--- src/rtl/sprite_reader.sv ---
// Sprite/tile window reader: walks a width x height window out of a 1-cycle-latency RAM
// and streams it as valid/ready pixels. Optional colour-key flag via SPRITE_COLORKEY_EN.
module sprite_reader #(
    parameter int DATA_WIDTH = 8,
    parameter int ADDR_WIDTH = 16,
    parameter int DIM_WIDTH  = 8
) (
    input  logic                  clk,
    input  logic                  reset_n,
    input  logic                  start,
    input  logic [ADDR_WIDTH-1:0] base_addr,
    input  logic [DIM_WIDTH-1:0]  win_w,
    input  logic [DIM_WIDTH-1:0]  win_h,
    input  logic [ADDR_WIDTH-1:0] stride,
    output logic                  busy,
    output logic                  done,
    output logic                  mem_en,
    output logic                  mem_we,
    output logic [ADDR_WIDTH-1:0] mem_addr,
    input  logic [DATA_WIDTH-1:0] mem_rdata,
    output logic [DATA_WIDTH-1:0] pix_data,
    output logic                  pix_valid,
    input  logic                  pix_ready,
    output logic                  pix_last
`ifdef SPRITE_COLORKEY_EN
    ,
    input  logic [DATA_WIDTH-1:0] key_color,
    output logic                  pix_opaque
`endif
);

    typedef enum logic [1:0] {IDLE, FETCH, DRAIN} state_t;

    localparam logic [DIM_WIDTH-1:0] DIM_ONE = 1;

    state_t                state;
    state_t                state_next;
    logic [ADDR_WIDTH-1:0] row_addr;
    logic [ADDR_WIDTH-1:0] stride_r;
    logic [DIM_WIDTH-1:0]  w_last;
    logic [DIM_WIDTH-1:0]  h_last;
    logic [DIM_WIDTH-1:0]  col;
    logic [DIM_WIDTH-1:0]  row;
    logic                  in_flight;
    logic                  in_flight_last;
    logic [DATA_WIDTH-1:0] fifo_data [2];
    logic [1:0]            fifo_last;
    logic [1:0]            count;
    logic                  rd_ptr;
    logic                  wr_ptr;
    logic                  done_r;

    logic                  accept;
    logic                  zero_win;
    logic                  col_end;
    logic                  issue_last;
    logic                  issue;
    logic                  fifo_has;
    logic                  pop;
    logic                  fifo_pop;
    logic                  push;
    logic [2:0]            occupancy;

    // The head is the FIFO when it holds data, otherwise the RAM response
    // falls straight through so the first pixel shows up with no extra cycle.
    always_comb begin
        accept     = start && (state == IDLE);
        zero_win   = (win_w == '0) || (win_h == '0);
        col_end    = (col == w_last);
        issue_last = col_end && (row == h_last);
        fifo_has   = (count != 2'd0);
        pix_valid  = fifo_has || in_flight;
        pop        = pix_valid && pix_ready;
        fifo_pop   = pop && fifo_has;
        push       = in_flight && (fifo_has || !pix_ready);
        occupancy  = {1'b0, count} + {2'b00, in_flight} - {2'b00, pop};
        issue      = (state == FETCH) && (occupancy < 3'd2);
        pix_data   = '0;
        pix_last   = 1'b0;
        if (fifo_has) begin
            pix_data = fifo_data[rd_ptr];
            pix_last = fifo_last[rd_ptr];
        end else if (in_flight) begin
            pix_data = mem_rdata;
            pix_last = in_flight_last;
        end
    end

    assign mem_en   = issue;
    assign mem_we   = 1'b0;
    assign mem_addr = issue ? (row_addr + ADDR_WIDTH'(col)) : '0;
    assign busy     = (state != IDLE);
    assign done     = done_r;

    always_comb begin
        state_next = state;
        case (state)
            IDLE:    if (accept && !zero_win) state_next = FETCH;
            FETCH:   if (issue && issue_last) state_next = DRAIN;
            DRAIN:   if (pop && pix_last)     state_next = IDLE;
            default: state_next = IDLE;
        endcase
    end

    always_ff @(posedge clk or negedge reset_n) begin
        if (!reset_n) state <= IDLE;
        else          state <= state_next;
    end

    // Window geometry is stored as last-index values so the walk compares directly.
    always_ff @(posedge clk or negedge reset_n) begin
        if (!reset_n) begin
            row_addr <= '0;
            stride_r <= '0;
            w_last   <= '0;
            h_last   <= '0;
            col      <= '0;
            row      <= '0;
        end else if (accept && !zero_win) begin
            row_addr <= base_addr;
            stride_r <= stride;
            w_last   <= win_w - DIM_ONE;
            h_last   <= win_h - DIM_ONE;
            col      <= '0;
            row      <= '0;
        end else if (issue) begin
            if (col_end) begin
                col      <= '0;
                row      <= row + DIM_ONE;
                row_addr <= row_addr + stride_r;
            end else begin
                col <= col + DIM_ONE;
            end
        end
    end

    always_ff @(posedge clk or negedge reset_n) begin
        if (!reset_n) begin
            in_flight      <= 1'b0;
            in_flight_last <= 1'b0;
        end else begin
            in_flight      <= issue;
            in_flight_last <= issue && issue_last;
        end
    end

    always_ff @(posedge clk or negedge reset_n) begin
        if (!reset_n) begin
            fifo_data[0] <= '0;
            fifo_data[1] <= '0;
            fifo_last    <= '0;
            count        <= '0;
            rd_ptr       <= 1'b0;
            wr_ptr       <= 1'b0;
        end else begin
            if (push) begin
                fifo_data[wr_ptr] <= mem_rdata;
                fifo_last[wr_ptr] <= in_flight_last;
                wr_ptr            <= ~wr_ptr;
            end
            if (fifo_pop) rd_ptr <= ~rd_ptr;
            case ({push, fifo_pop})
                2'b10:   count <= count + 2'd1;
                2'b01:   count <= count - 2'd1;
                default: count <= count;
            endcase
        end
    end

    always_ff @(posedge clk or negedge reset_n) begin
        if (!reset_n) done_r <= 1'b0;
        else          done_r <= (accept && zero_win) || ((state == DRAIN) && pop && pix_last);
    end

`ifdef SPRITE_COLORKEY_EN
    logic [DATA_WIDTH-1:0] key_r;
    logic [1:0]            fifo_opaque;

    always_ff @(posedge clk or negedge reset_n) begin
        if (!reset_n) begin
            key_r       <= '0;
            fifo_opaque <= '0;
        end else begin
            if (accept) key_r <= key_color;
            if (push) fifo_opaque[wr_ptr] <= (mem_rdata != key_r);
        end
    end

    always_comb begin
        pix_opaque = 1'b0;
        if (fifo_has)       pix_opaque = fifo_opaque[rd_ptr];
        else if (in_flight) pix_opaque = (mem_rdata != key_r);
    end
`endif

endmodule

--- config.mk ---
export PLATFORM = asap7
export DESIGN_NAME = sprite_reader
export DESIGN_NICKNAME = d
export VERILOG_FILES = /design/src/rtl/sprite_reader.sv
export SDC_FILE = /design/constraint.sdc
export NUM_CORES = 1
export LEC_CHECK = 0
export ABC_AREA = 0
export BUFFER_PORTS_ARGS = -buffer_cell BUFx4_ASAP7_75t_R
export CAP_MARGIN = 5
export CORE_UTILIZATION = 45
export CORNER = WC
export CTS_CLUSTER_SIZE = 20
export DETAILED_ROUTE_END_ITERATION = 16
export HOLD_SLACK_MARGIN = 15.0
export PLACE_DENSITY = 0.74
export SLEW_MARGIN = 20
export SYNTH_ARGS = -nofsm -noshare
export SYNTH_HDL_FRONTEND = slang
export SYNTH_SLANG_ARGS = --single-unit
--- constraint.sdc ---
# times in ps, capacitances in fF
create_clock -name clk -period 860 [get_ports clk]
set_clock_uncertainty 15 [all_clocks]
set_input_delay 86 -clock clk [delete_from_list [all_inputs] [get_ports clk]]
set_output_delay 86 -clock clk [all_outputs]
set_load 3 [all_outputs]
Word-level counts from Yosys, hierarchy flattened

Cells that the tools add are included.

Reductions and logical operators: 30
Bitwise gates (word level): 4
Eq/ne operators: 9
$lt $le $gt $ge: 7
Mux-type cells: 30
Add/subtract/negate cells: 10

Operator list:

| cell                | count |
|---|---|
| $mux 8              | 12 |
| $mux 16             | 4 |
| $add 16x16->16      | 1 |
| $add 16x8->16       | 1 |
| $add 8x1->8 const B | 2 |
| $bwmux 16           | 1 |
| $eq 8x8->1          | 2 |
| $logic_not 8->1     | 2 |
| $sub 8x1->8 const B | 2 |
| $logic_and 1x1->1   | 14 |
| $reduce_bool 2->1   | 5 |
| $demux 8 s1         | 1 |
| $mux 2              | 3 |
| $pmux 2 s3          | 1 |
| $mux 1              | 5 |
| $eq 2x1->1 const B  | 2 |
| $eq 2x2->1 const B  | 2 |
| $ge 2x2->1 const B  | 2 |
| $logic_or 1x1->1    | 4 |
| $lt 1x2->1 const B  | 2 |
| $ne 2x1->1 const B  | 2 |
| $not 1->2           | 2 |
| $pmux 2 s2          | 1 |
| $add 2x1->3         | 1 |
| 14 further kinds    | 16 |

Output and inout port bits: 30
Bits of input ports: 60
Logic and storage cells: 106
Bits in registers: 91

Longest topological paths before layout

Gate-level depths: netlist of the first run.

Word-level depth: 9
Gate-level depth with buffers: 11
Depth with buffers taken out: 9

Worst setup path after synthesis of the first run

Ideal clock, no wire load.

Path kind: register to output
Start: register col[1]
End: output port mem_addr[14]
Required time: 759.0 ps
Setup slack: 190.8 ps
Buffers on the path: 0
Stages on the path, launching flop included: 10
Arrival: 568.2 ps
Cells stage by stage: DFFASRHQNx1 > INVx1 > FAx1 > MAJx2 > OA221x2 > OA31x2 > MAJx2 > OR5x1 > XNOR2x2 > AND2x2

Word-level cells in the longest chain between the ends: 2

Ends and longest elaborated chain:

| what                   | RTL line | RTL |
|---|---|---|
| start, declared        | 42       | `logic [DIM_WIDTH-1:0] col;` |
| start signal, assigned | 132      | `col <= col + DIM_ONE;` |
| $add 16x8->16          | 91       | `assign mem_addr = issue ? (row_addr + ADDR_WIDTH'(col)) : '0;` |
| $mux 16                | 91       |  |
| end, declared          | 19       | `output logic [ADDR_WIDTH-1:0] mem_addr,` |

Every way passes these cells.

Worst setup path in the final report of the first run

Start: register row_addr[1]
End: output port mem_addr[14]

Word-level cells in the longest chain between the ends: 2

Ends and longest elaborated chain:

| what                   | RTL line | RTL |
|---|---|---|
| start, declared        | 38       | `logic [ADDR_WIDTH-1:0] row_addr;` |
| start signal, assigned | 120      | `row_addr <= base_addr;` |
| start signal, assigned | 130      | `row_addr <= row_addr + stride_r;` |
| $add 16x8->16          | 91       |  |
| $mux 16                | 91       |  |

Every way passes these cells.

==> results of run 1 <==
registers in the layout (all words and copies together) (netlist names):
register / count
col: 8
row_addr: 16
wr_ptr: 1
state: 2
fifo_data: 16
row: 8
rd_ptr: 1
stride_r: 16
in_flight: 1
done: 1
fifo_last: 2
h_last: 8
w_last: 8
in_flight_last: 1
count: 2
area by class of cell:
class                   instances  share of cell area
clock buffers                  10             0.00968
clock inverters                 6             0.00905
inverters                      49              0.0185
multi-input cells             527               0.502
flip-flops and latches         91               0.297
well taps                     108              0.0272
tie cells                      92              0.0347
repair buffers                124               0.101
worst max-delay path: stages, from the launching register on:
cell         delay (ps)
DFFASRHQNx1         116
INVx1                51
FAx1                 51
MAJx2                62
OA221x2              54
OA31x2               41
MAJx2                57
OR5x1                85
XNOR2x2              44
AND2x2               29
BUFx4                44
power by group through the flow:
stage	Clock (mW)	Sequential [mW]	Combinational (mW)
6_report	0.0613	0.228	0.522
5_1_grt	0.0648	0.232	0.543
4_1_cts	0.0621	0.232	0.514
3_5_place_dp	0	0.235	0.511
3_3_place_gp	0	0.234	0.508
2_1_floorplan	0	0.189	0.471
synth_stat cells, drive strengths merged (2+ instances only):
library cell	n
OA22	4
OA31	3
DFFASRHQN	91
NAND3	2
AO211	4
NOR3	3
OA211	10
MAJ	15
BUF	57
OR2	16
FA	2
OR4	15
AOI22	5
OA222	2
OAI21	16
OA221	3
AND5	2
AO32	7
XOR2	38
AND2	39
AOI21	12
AND4	9
NAND2	49
NOR2	32
OA21	42
XNOR2	33
OR5	9
INV	49
OR3	30
OAI22	3
AO21	66
AOI211	6
AND3	47
per-layer routing:
layer  global-route usage  wire length (um)  vias up
M4                 0.0194               172       77
M2                  0.205               794     4091
M7                      0                 0        -
M3                  0.168               985      430
M6                      0                 0        0
M5                 0.0265                77        0
M1                      -                 -     2742
logic make-up (layout without fill, tap and decap cells):
group / count (synthesis) / after routing / synth area share
buffers and inverters: 106 / 189 / 0.0652
DFF: 91 / 91 / 0.347
xor gates and xnor gates: 71 / 71 / 0.115
and+or+nand+nor: 253 / 253 / 0.234
adders and majority gates: 17 / 17 / 0.0239
other: 2 / 92 / 0.000881
AOI/OAI and AO/OA: 186 / 186 / 0.214
worst min path at each step:
stage          cells after the start      endpoint
3_5_place_dp                       1     w_last[3]
6_report                           3          done
5_1_grt                            2  row_addr[14]
2_1_floorplan                      0        col[0]
4_1_cts                            3          done
3_3_place_gp                       1     h_last[0]
repair_timing:
action / 4_1_cts / 5_1_grt
setup buffers: 0 / 3
hold endpoints to repair: 72 / 0
endpoints found under the setup margin: 0 / 1
hold buffers: 25 / 0
==> flow_summary.toml, run 1 <==
[worst_setup_path]
r2r_slack_ps = 213
reg2reg_depth = 9
cp.arrival_ps = 734
critPathLaunchType = "register"
reg2reg_to = "col[6]"
critPathRequiredTime_ps = 759
crit_type = "register to output port"
end_kind = "output port"
startpoint = "row_addr[1]"
critPathMaxFanout = 7
cp-endpoint = "mem_addr[14]"
r2r_start = "count[0]"

[power_and_ir_drop]
seqPwrFrac = 0.281
power.internal_uw = 473
power_frac_comb = 0.644
total_power_uw = 811
ir_drop_mv = 2.70
powerDensity_mw_per_mm2 = 7000
clkPwrFrac = 0.076
leakage_nw = 1140
switching_share = 0.416
switching_power_uw = 337

[cells_and_area]
nFillCells = 1142
multiInputGateArea_um2 = 58.3
mostFrequentLayoutCell = "BUFx4"
nets = 956
diodes = 0
drive_gt1_frac = 0.390
syn2layout_area_growth_pct = 16.8
area.sequential_um2 = 34.5
final_core_util = 0.538
final_cells = 1007
fin_area_um2 = 116
layout_common_cells = "97 x BUFx4, 91 x DFFASRHQNx1, 91 x TIEHIx1"

[global_route]
grt_pass1_vias = 6494
grt_max_degree = 55
grt_usage = 0.0856
overflow = 0
grt_pass1_wl_um = 3160

[routing]
wirelength_um = 2030
via_per_inst = 7.29
drc = 0
dr.pass1.iters = 4
drt_iter0_markers = 173
wl_per_cell_um = 2.02
ant_nets = 0
via_count = 7340

[timing]
final_hold_viol_count = 0
period_minus_slack_ps = 835
fin_tns_setup_ps = 0
rsz0062_at_grt = "false"
worst_pin_slew_ps = 205
fin_ws_ps = 24.6
setup_viol = 0
whs_ps = 22.5
slew_headroom = 0.358
clock.fmax_mhz = 1200
slew_viol_final = 0
min_period_over_period = 0.971

[clocking]
cts_num_sinks = 91
clk_latency_ps = 98
cts_buffer_depth = 2
cts_resized = 0
cts_buffers = 9
cts-root-buf = "BUFx4"
htree_levels = 3
cts_tree = "done"
clk_pin_slew_ps = 44

[die]
initial_utilization = 0.460
die_h_um = 16.9
core_area_um2 = 216
fp.dieW_um = 16.9
placementRows = 54
dieArea_um2 = 284
ioPinCount = 90

[run_status]
status = "complete, no violations"

[placement]
gp_congestion = 0.576
place_inst = 961
dp_slack_ps = 125
dp_hpwl_um = 1470
numPortBuffers = 88
place_area_um2 = 112

[synth]
netlist_instances = 726
synth-main-ff-cell = "DFFASRHQNx1"
yosys-top-cells-area = "DFFASRHQNx1 35%, XOR2x2 6.1%, AO21x1 5.8%"
synth_warnings = 1
seq_area_frac_synth = 0.347
yosysUniqueCellTypes = 41
async_reset_ff_frac = 1.00
syn_area_um2 = 99.3
yosysTopAreaCellShare = 0.347
ys_ff_latch = 91
synth_top_cell_by_area = "DFFASRHQNx1"
syn_area_per_cell_um2 = 0.137

[min_path]
hold_class = "input port to register"
hp-start = "win_w[7]"

[flow_run]
drv_cap = 0
No activity file was read; power rests on OpenSTA's default activity.
==> run 2: changes to the inputs <==
- PLACE_DENSITY: 0.74 -> 0.66
==> flow_summary.toml, run 2 (synthesis results as in run 1) <==
[power_and_ir_drop]
powerDensity_mw_per_mm2 = 6970
ir_drop_mv = 2.70
leakage_nw = 1160

[cells_and_area]
diodes = 0
area.sequential_um2 = 34.5
multiInputGateArea_um2 = 58.3
mostFrequentLayoutCell = "BUFx4"
nFillCells = 1159
final_cells = 1011
reg_top3 = "fifo_data x16, row_addr x16, stride_r x16"
syn2layout_area_growth_pct = 17.5
nets = 960
layout_common_cells = "97 x BUFx4, 91 x DFFASRHQNx1, 91 x TIEHIx1"
drive_gt1_frac = 0.393

[global_route]
grt_pass1_wl_um = 3370
overflow = 0
grt_usage = 0.0907
grt_max_degree = 53
grt_pass1_vias = 6783

[worst_setup_path]
cp.arrival_ps = 733
end_kind = "output port"
crit_top_cell = "MAJx2"
critPathMaxFanout = 7
slowest_stage = "DFFASRHQNx1"
crit_family = "adder cells"
path_cells = "INVx1 > FAx1 > MAJx2 > OA221x2 > OA31x2 > MAJx2 > OR5x1 > XNOR2x2 > AND2x2 > BUFx4"
critical_path.n_buffers_inverters = 2
max_stage_delay_ps = 115
crit_type = "register to output port"
critPathLaunchType = "register"
critPathRequiredTime_ps = 759

[run_status]
status = "complete, no violations"

[placement]
gp_congestion = 0.561
place_inst = 963
numPortBuffers = 88
dp_hpwl_um = 1570

[timing]
slew_headroom = 0.411
clock.fmax_mhz = 1200
slew_viol_final = 0
final_hold_viol_count = 0
period_minus_slack_ps = 834
rsz0062_at_grt = "false"
setup_viol = 0
min_period_over_period = 0.970
fin_tns_setup_ps = 0
worst_pin_slew_ps = 189

[routing]
ant_nets = 0
dr.pass1.iters = 4
via_per_inst = 7.19
drc = 0
drt_iter0_markers = 186
wirelength_um = 2110
via_count = 7270
wl_per_cell_um = 2.09

[die]
ioPinCount = 90
placementRows = 54
die_h_um = 16.9
initial_utilization = 0.460
dieArea_um2 = 284
fp.dieW_um = 16.9
core_area_um2 = 216

[clocking]
clk_pin_slew_ps = 43
cts_buffers = 9
htree_levels = 3
cts-root-buf = "BUFx4"
clk_latency_ps = 100
cts_num_sinks = 91
cts_tree = "done"
cts_buffer_depth = 2

[min_path]
hold_class = "input port to register"

[flow_run]
drv_cap = 0
## run 2: where the power goes
group	total (mW)	internal (mW)	switching, mW
combinational	0.526	0.297	0.228
clock	0.0597	0.0227	0.0369
sequential	0.228	0.156	0.0716
total	0.814	0.476	0.337
## run 2: cell type report
class                      instances  area share
multi-input combinational        527       0.499
timing repair buffer             128       0.107
sequential                        91       0.296
clock buffer                      11      0.0102
inverter                          49      0.0184
tie                               92      0.0345
clock inverter                     5     0.00812
tap                              108      0.0270
## run 2: what timing repair did
action                     in CTS  in global routing
hold buffers                   24                  0
setup buffers                   0                  6
gates resized for setup         0                  0
hold endpoints to repair       70                  0
setup endpoints to repair       0                  1
## run 2: final timing paths
path                       slack, ps  cells after the start      endpoint         start
max                               26                     10  mem_addr[14]   row_addr[1]
min                               18                      3   row_addr[0]  base_addr[0]
max reg2reg                      207                      7   row_addr[7]        col[4]
min reg2reg                       71                      1     h_last[4]     h_last[4]
max in group asynchronous        593                      5        row[6]       reset_n
min in group asynchronous         20                      2     h_last[2]       reset_n
## run 2: worst min-delay path, cell delays in order
cell and delay, ps:
BUFx4 34, NOR2x1 22, AOI211x1 17
## run 2: per-layer routing
layer	track usage	vias up	wire (um)
M7	0	-	0
M6	0	0	0
M5	0.0242	0	62
M4	0.0166	72	157
M3	0.184	393	1060
M2	0.217	4055	829
M1	-	2750	-
## run 2: through the flow
stage	area (um2)	setup slack [ps]	hold WS (ps)	utilization	power, mW
finish	117	26.1	18.0	0.541	0.814
global route	117	1.60	15.2	0.541	0.845
CTS	116	10.6	15.9	0.536	0.811
detailed placement	112	127	73.3	0.518	0.750
global placement	112	133	72.0	0.517	0.742
floorplan	103	191	42.8	-	0.661
==> run 3: changes to the inputs <==
- CORE_UTILIZATION: 45 -> 55
- PLACE_DENSITY: 0.66 -> 0.77
==> flow_summary.toml, run 3 (synthesis results as in run 1) <==
[worst_setup_path]
crit_family = "adder cells"
slowest_stage = "DFFASRHQNx1"
cp.arrival_ps = 738
reg2reg_depth = 7
r2r_start = "col[4]"
crit_type = "register to output port"
max_stage_delay_ps = 117
end_kind = "output port"
r2r_slack_ps = 198
critPathRequiredTime_ps = 759
critPathMaxFanout = 7
critical_path.n_buffers_inverters = 2
reg2reg_to = "row_addr[7]"
crit_top_cell = "MAJx2"
critPathLaunchType = "register"
path_cells = "INVx1 > FAx1 > MAJx2 > OA221x2 > OA31x2 > MAJx2 > OR5x1 > XNOR2x2 > AND2x2 > BUFx4"

[timing]
slew_viol_final = 0
slew_headroom = 0.248
fin_tns_setup_ps = 0
clock.fmax_mhz = 1190
whs_ps = 17.5
fin_ws_ps = 21.1
setup_viol = 0
worst_pin_slew_ps = 241
min_period_over_period = 0.975
final_hold_viol_count = 0
rsz0062_at_grt = "false"
period_minus_slack_ps = 839

[clocking]
clk_latency_ps = 98
cts_resized = 0
cts_tree = "done"
cts_buffers = 9
cts-root-buf = "BUFx4"
htree_levels = 3
cts_buffer_depth = 2
cts_num_sinks = 91
clk_pin_slew_ps = 46

[min_path]
hp-start = "base_addr[0]"
worstHoldEndpoint = "row_addr[0]"
hold_class = "input port to register"
holdPathStages = 3

[power_and_ir_drop]
powerDensity_mw_per_mm2 = 7030
leakage_nw = 1140
total_power_uw = 815
ir_drop_mv = 2.10

[cells_and_area]
diodes = 0
nets = 958
mostFrequentLayoutCell = "BUFx4"
reg_top3 = "fifo_data x16, row_addr x16, stride_r x16"
syn2layout_area_growth_pct = 16.7
layout_common_cells = "97 x BUFx4, 91 x DFFASRHQNx1, 91 x TIEHIx1"
drive_gt1_frac = 0.392

[die]
initial_utilization = 0.561
fp.dieW_um = 15.4
core_area_um2 = 177
dieArea_um2 = 238
placementRows = 49
ioPinCount = 90
die_h_um = 15.4

[routing]
ant_nets = 0
wl_per_cell_um = 2.09
m4_length_um = 208
via_count = 7438
wirelength_m2_um = 761
dr.pass1.iters = 4
wirelength_um = 2090
dr_wl_m3_um = 1050
drt_iter0_markers = 215
via_per_inst = 7.45
drc = 0

[global_route]
grt_pass1_vias = 6877
grt_max_degree = 49
overflow = 0
grt_pass1_wl_um = 3350
grt_usage = 0.107

[run_status]
status = "complete, no violations"

[placement]
dp_slack_ps = 122
gp_congestion = 0.576
dp_hpwl_um = 1540
numPortBuffers = 88

[flow_run]
drv_cap = 0
==> run 3: cell types whose count changed in the layout (fill, tap and decap cells not counted), sizes merged <==
cell and delta:
BUF -2
==> run 3: report_power, final <==
part / leakage, nW / internal [mW] / switching, mW / total [mW]
combinational: 895 / 0.295 / 0.229 / 0.525
clock: 30.9 / 0.0248 / 0.0363 / 0.0611
sequential: 218 / 0.156 / 0.0728 / 0.229
total: 1140 / 0.476 / 0.338 / 0.815
==> run 3: worst max path at each step <==
stage                      startpoint            to  slack (ps)  depth (start not counted)
after floorplan                col[1]  mem_addr[14]         191                          9
final                     row_addr[1]  mem_addr[14]          21                         10
after global placement         col[0]  mem_addr[14]         135                         10
after global routing      row_addr[1]  mem_addr[14]           2                         10
after CTS                      col[0]  mem_addr[14]           8                         10
after detailed placement       col[0]  mem_addr[14]         122                         10
==> run 3: per-stage QoR <==
step                       util  instance area, um2  instances
after floorplan               -                 103        816
after global placement    0.627                 111        950
after detailed placement  0.627                 111        950
after CTS                 0.650                 115        990
after global routing      0.654                 116        999
final                     0.654                 116        999
==> run 3: repair_timing <==
item,4_1_cts,5_1_grt
setup buffers,0,5
hold endpoints to repair,73,5
endpoints found under the setup margin,0,1
hold buffers,24,2
==> run 3: layer usage <==
| layer | track usage | share of wire |
|---|---|---|
| M7 | 0 | 0 |
| M6 | 0 | 0 |
| M5 | 0.0293 | 0.032 |
| M4 | 0.0191 | 0.10 |
| M3 | 0.219 | 0.50 |
| M2 | 0.253 | 0.36 |
==> run 3: final cells by class <==
cell class / count / area [um2]
tie cells: 92 / 4.02
clock inverters: 5 / 0.933
fillers: 916 / 61.3
clock buffers: 11 / 1.30
well taps: 98 / 2.86
inverters: 49 / 2.14
multi-input cells: 527 / 58.3
repair buffers: 126 / 11.9
flip-flops and latches: 91 / 34.5
==> run 3: tightest hold or removal path, delay by kind of cell <==
family / cells / cell delay [ps]
AND/OR/NAND/NOR: 1 / 22
buffers and inverters: 1 / 34
AO/OA/AOI/OAI: 1 / 18
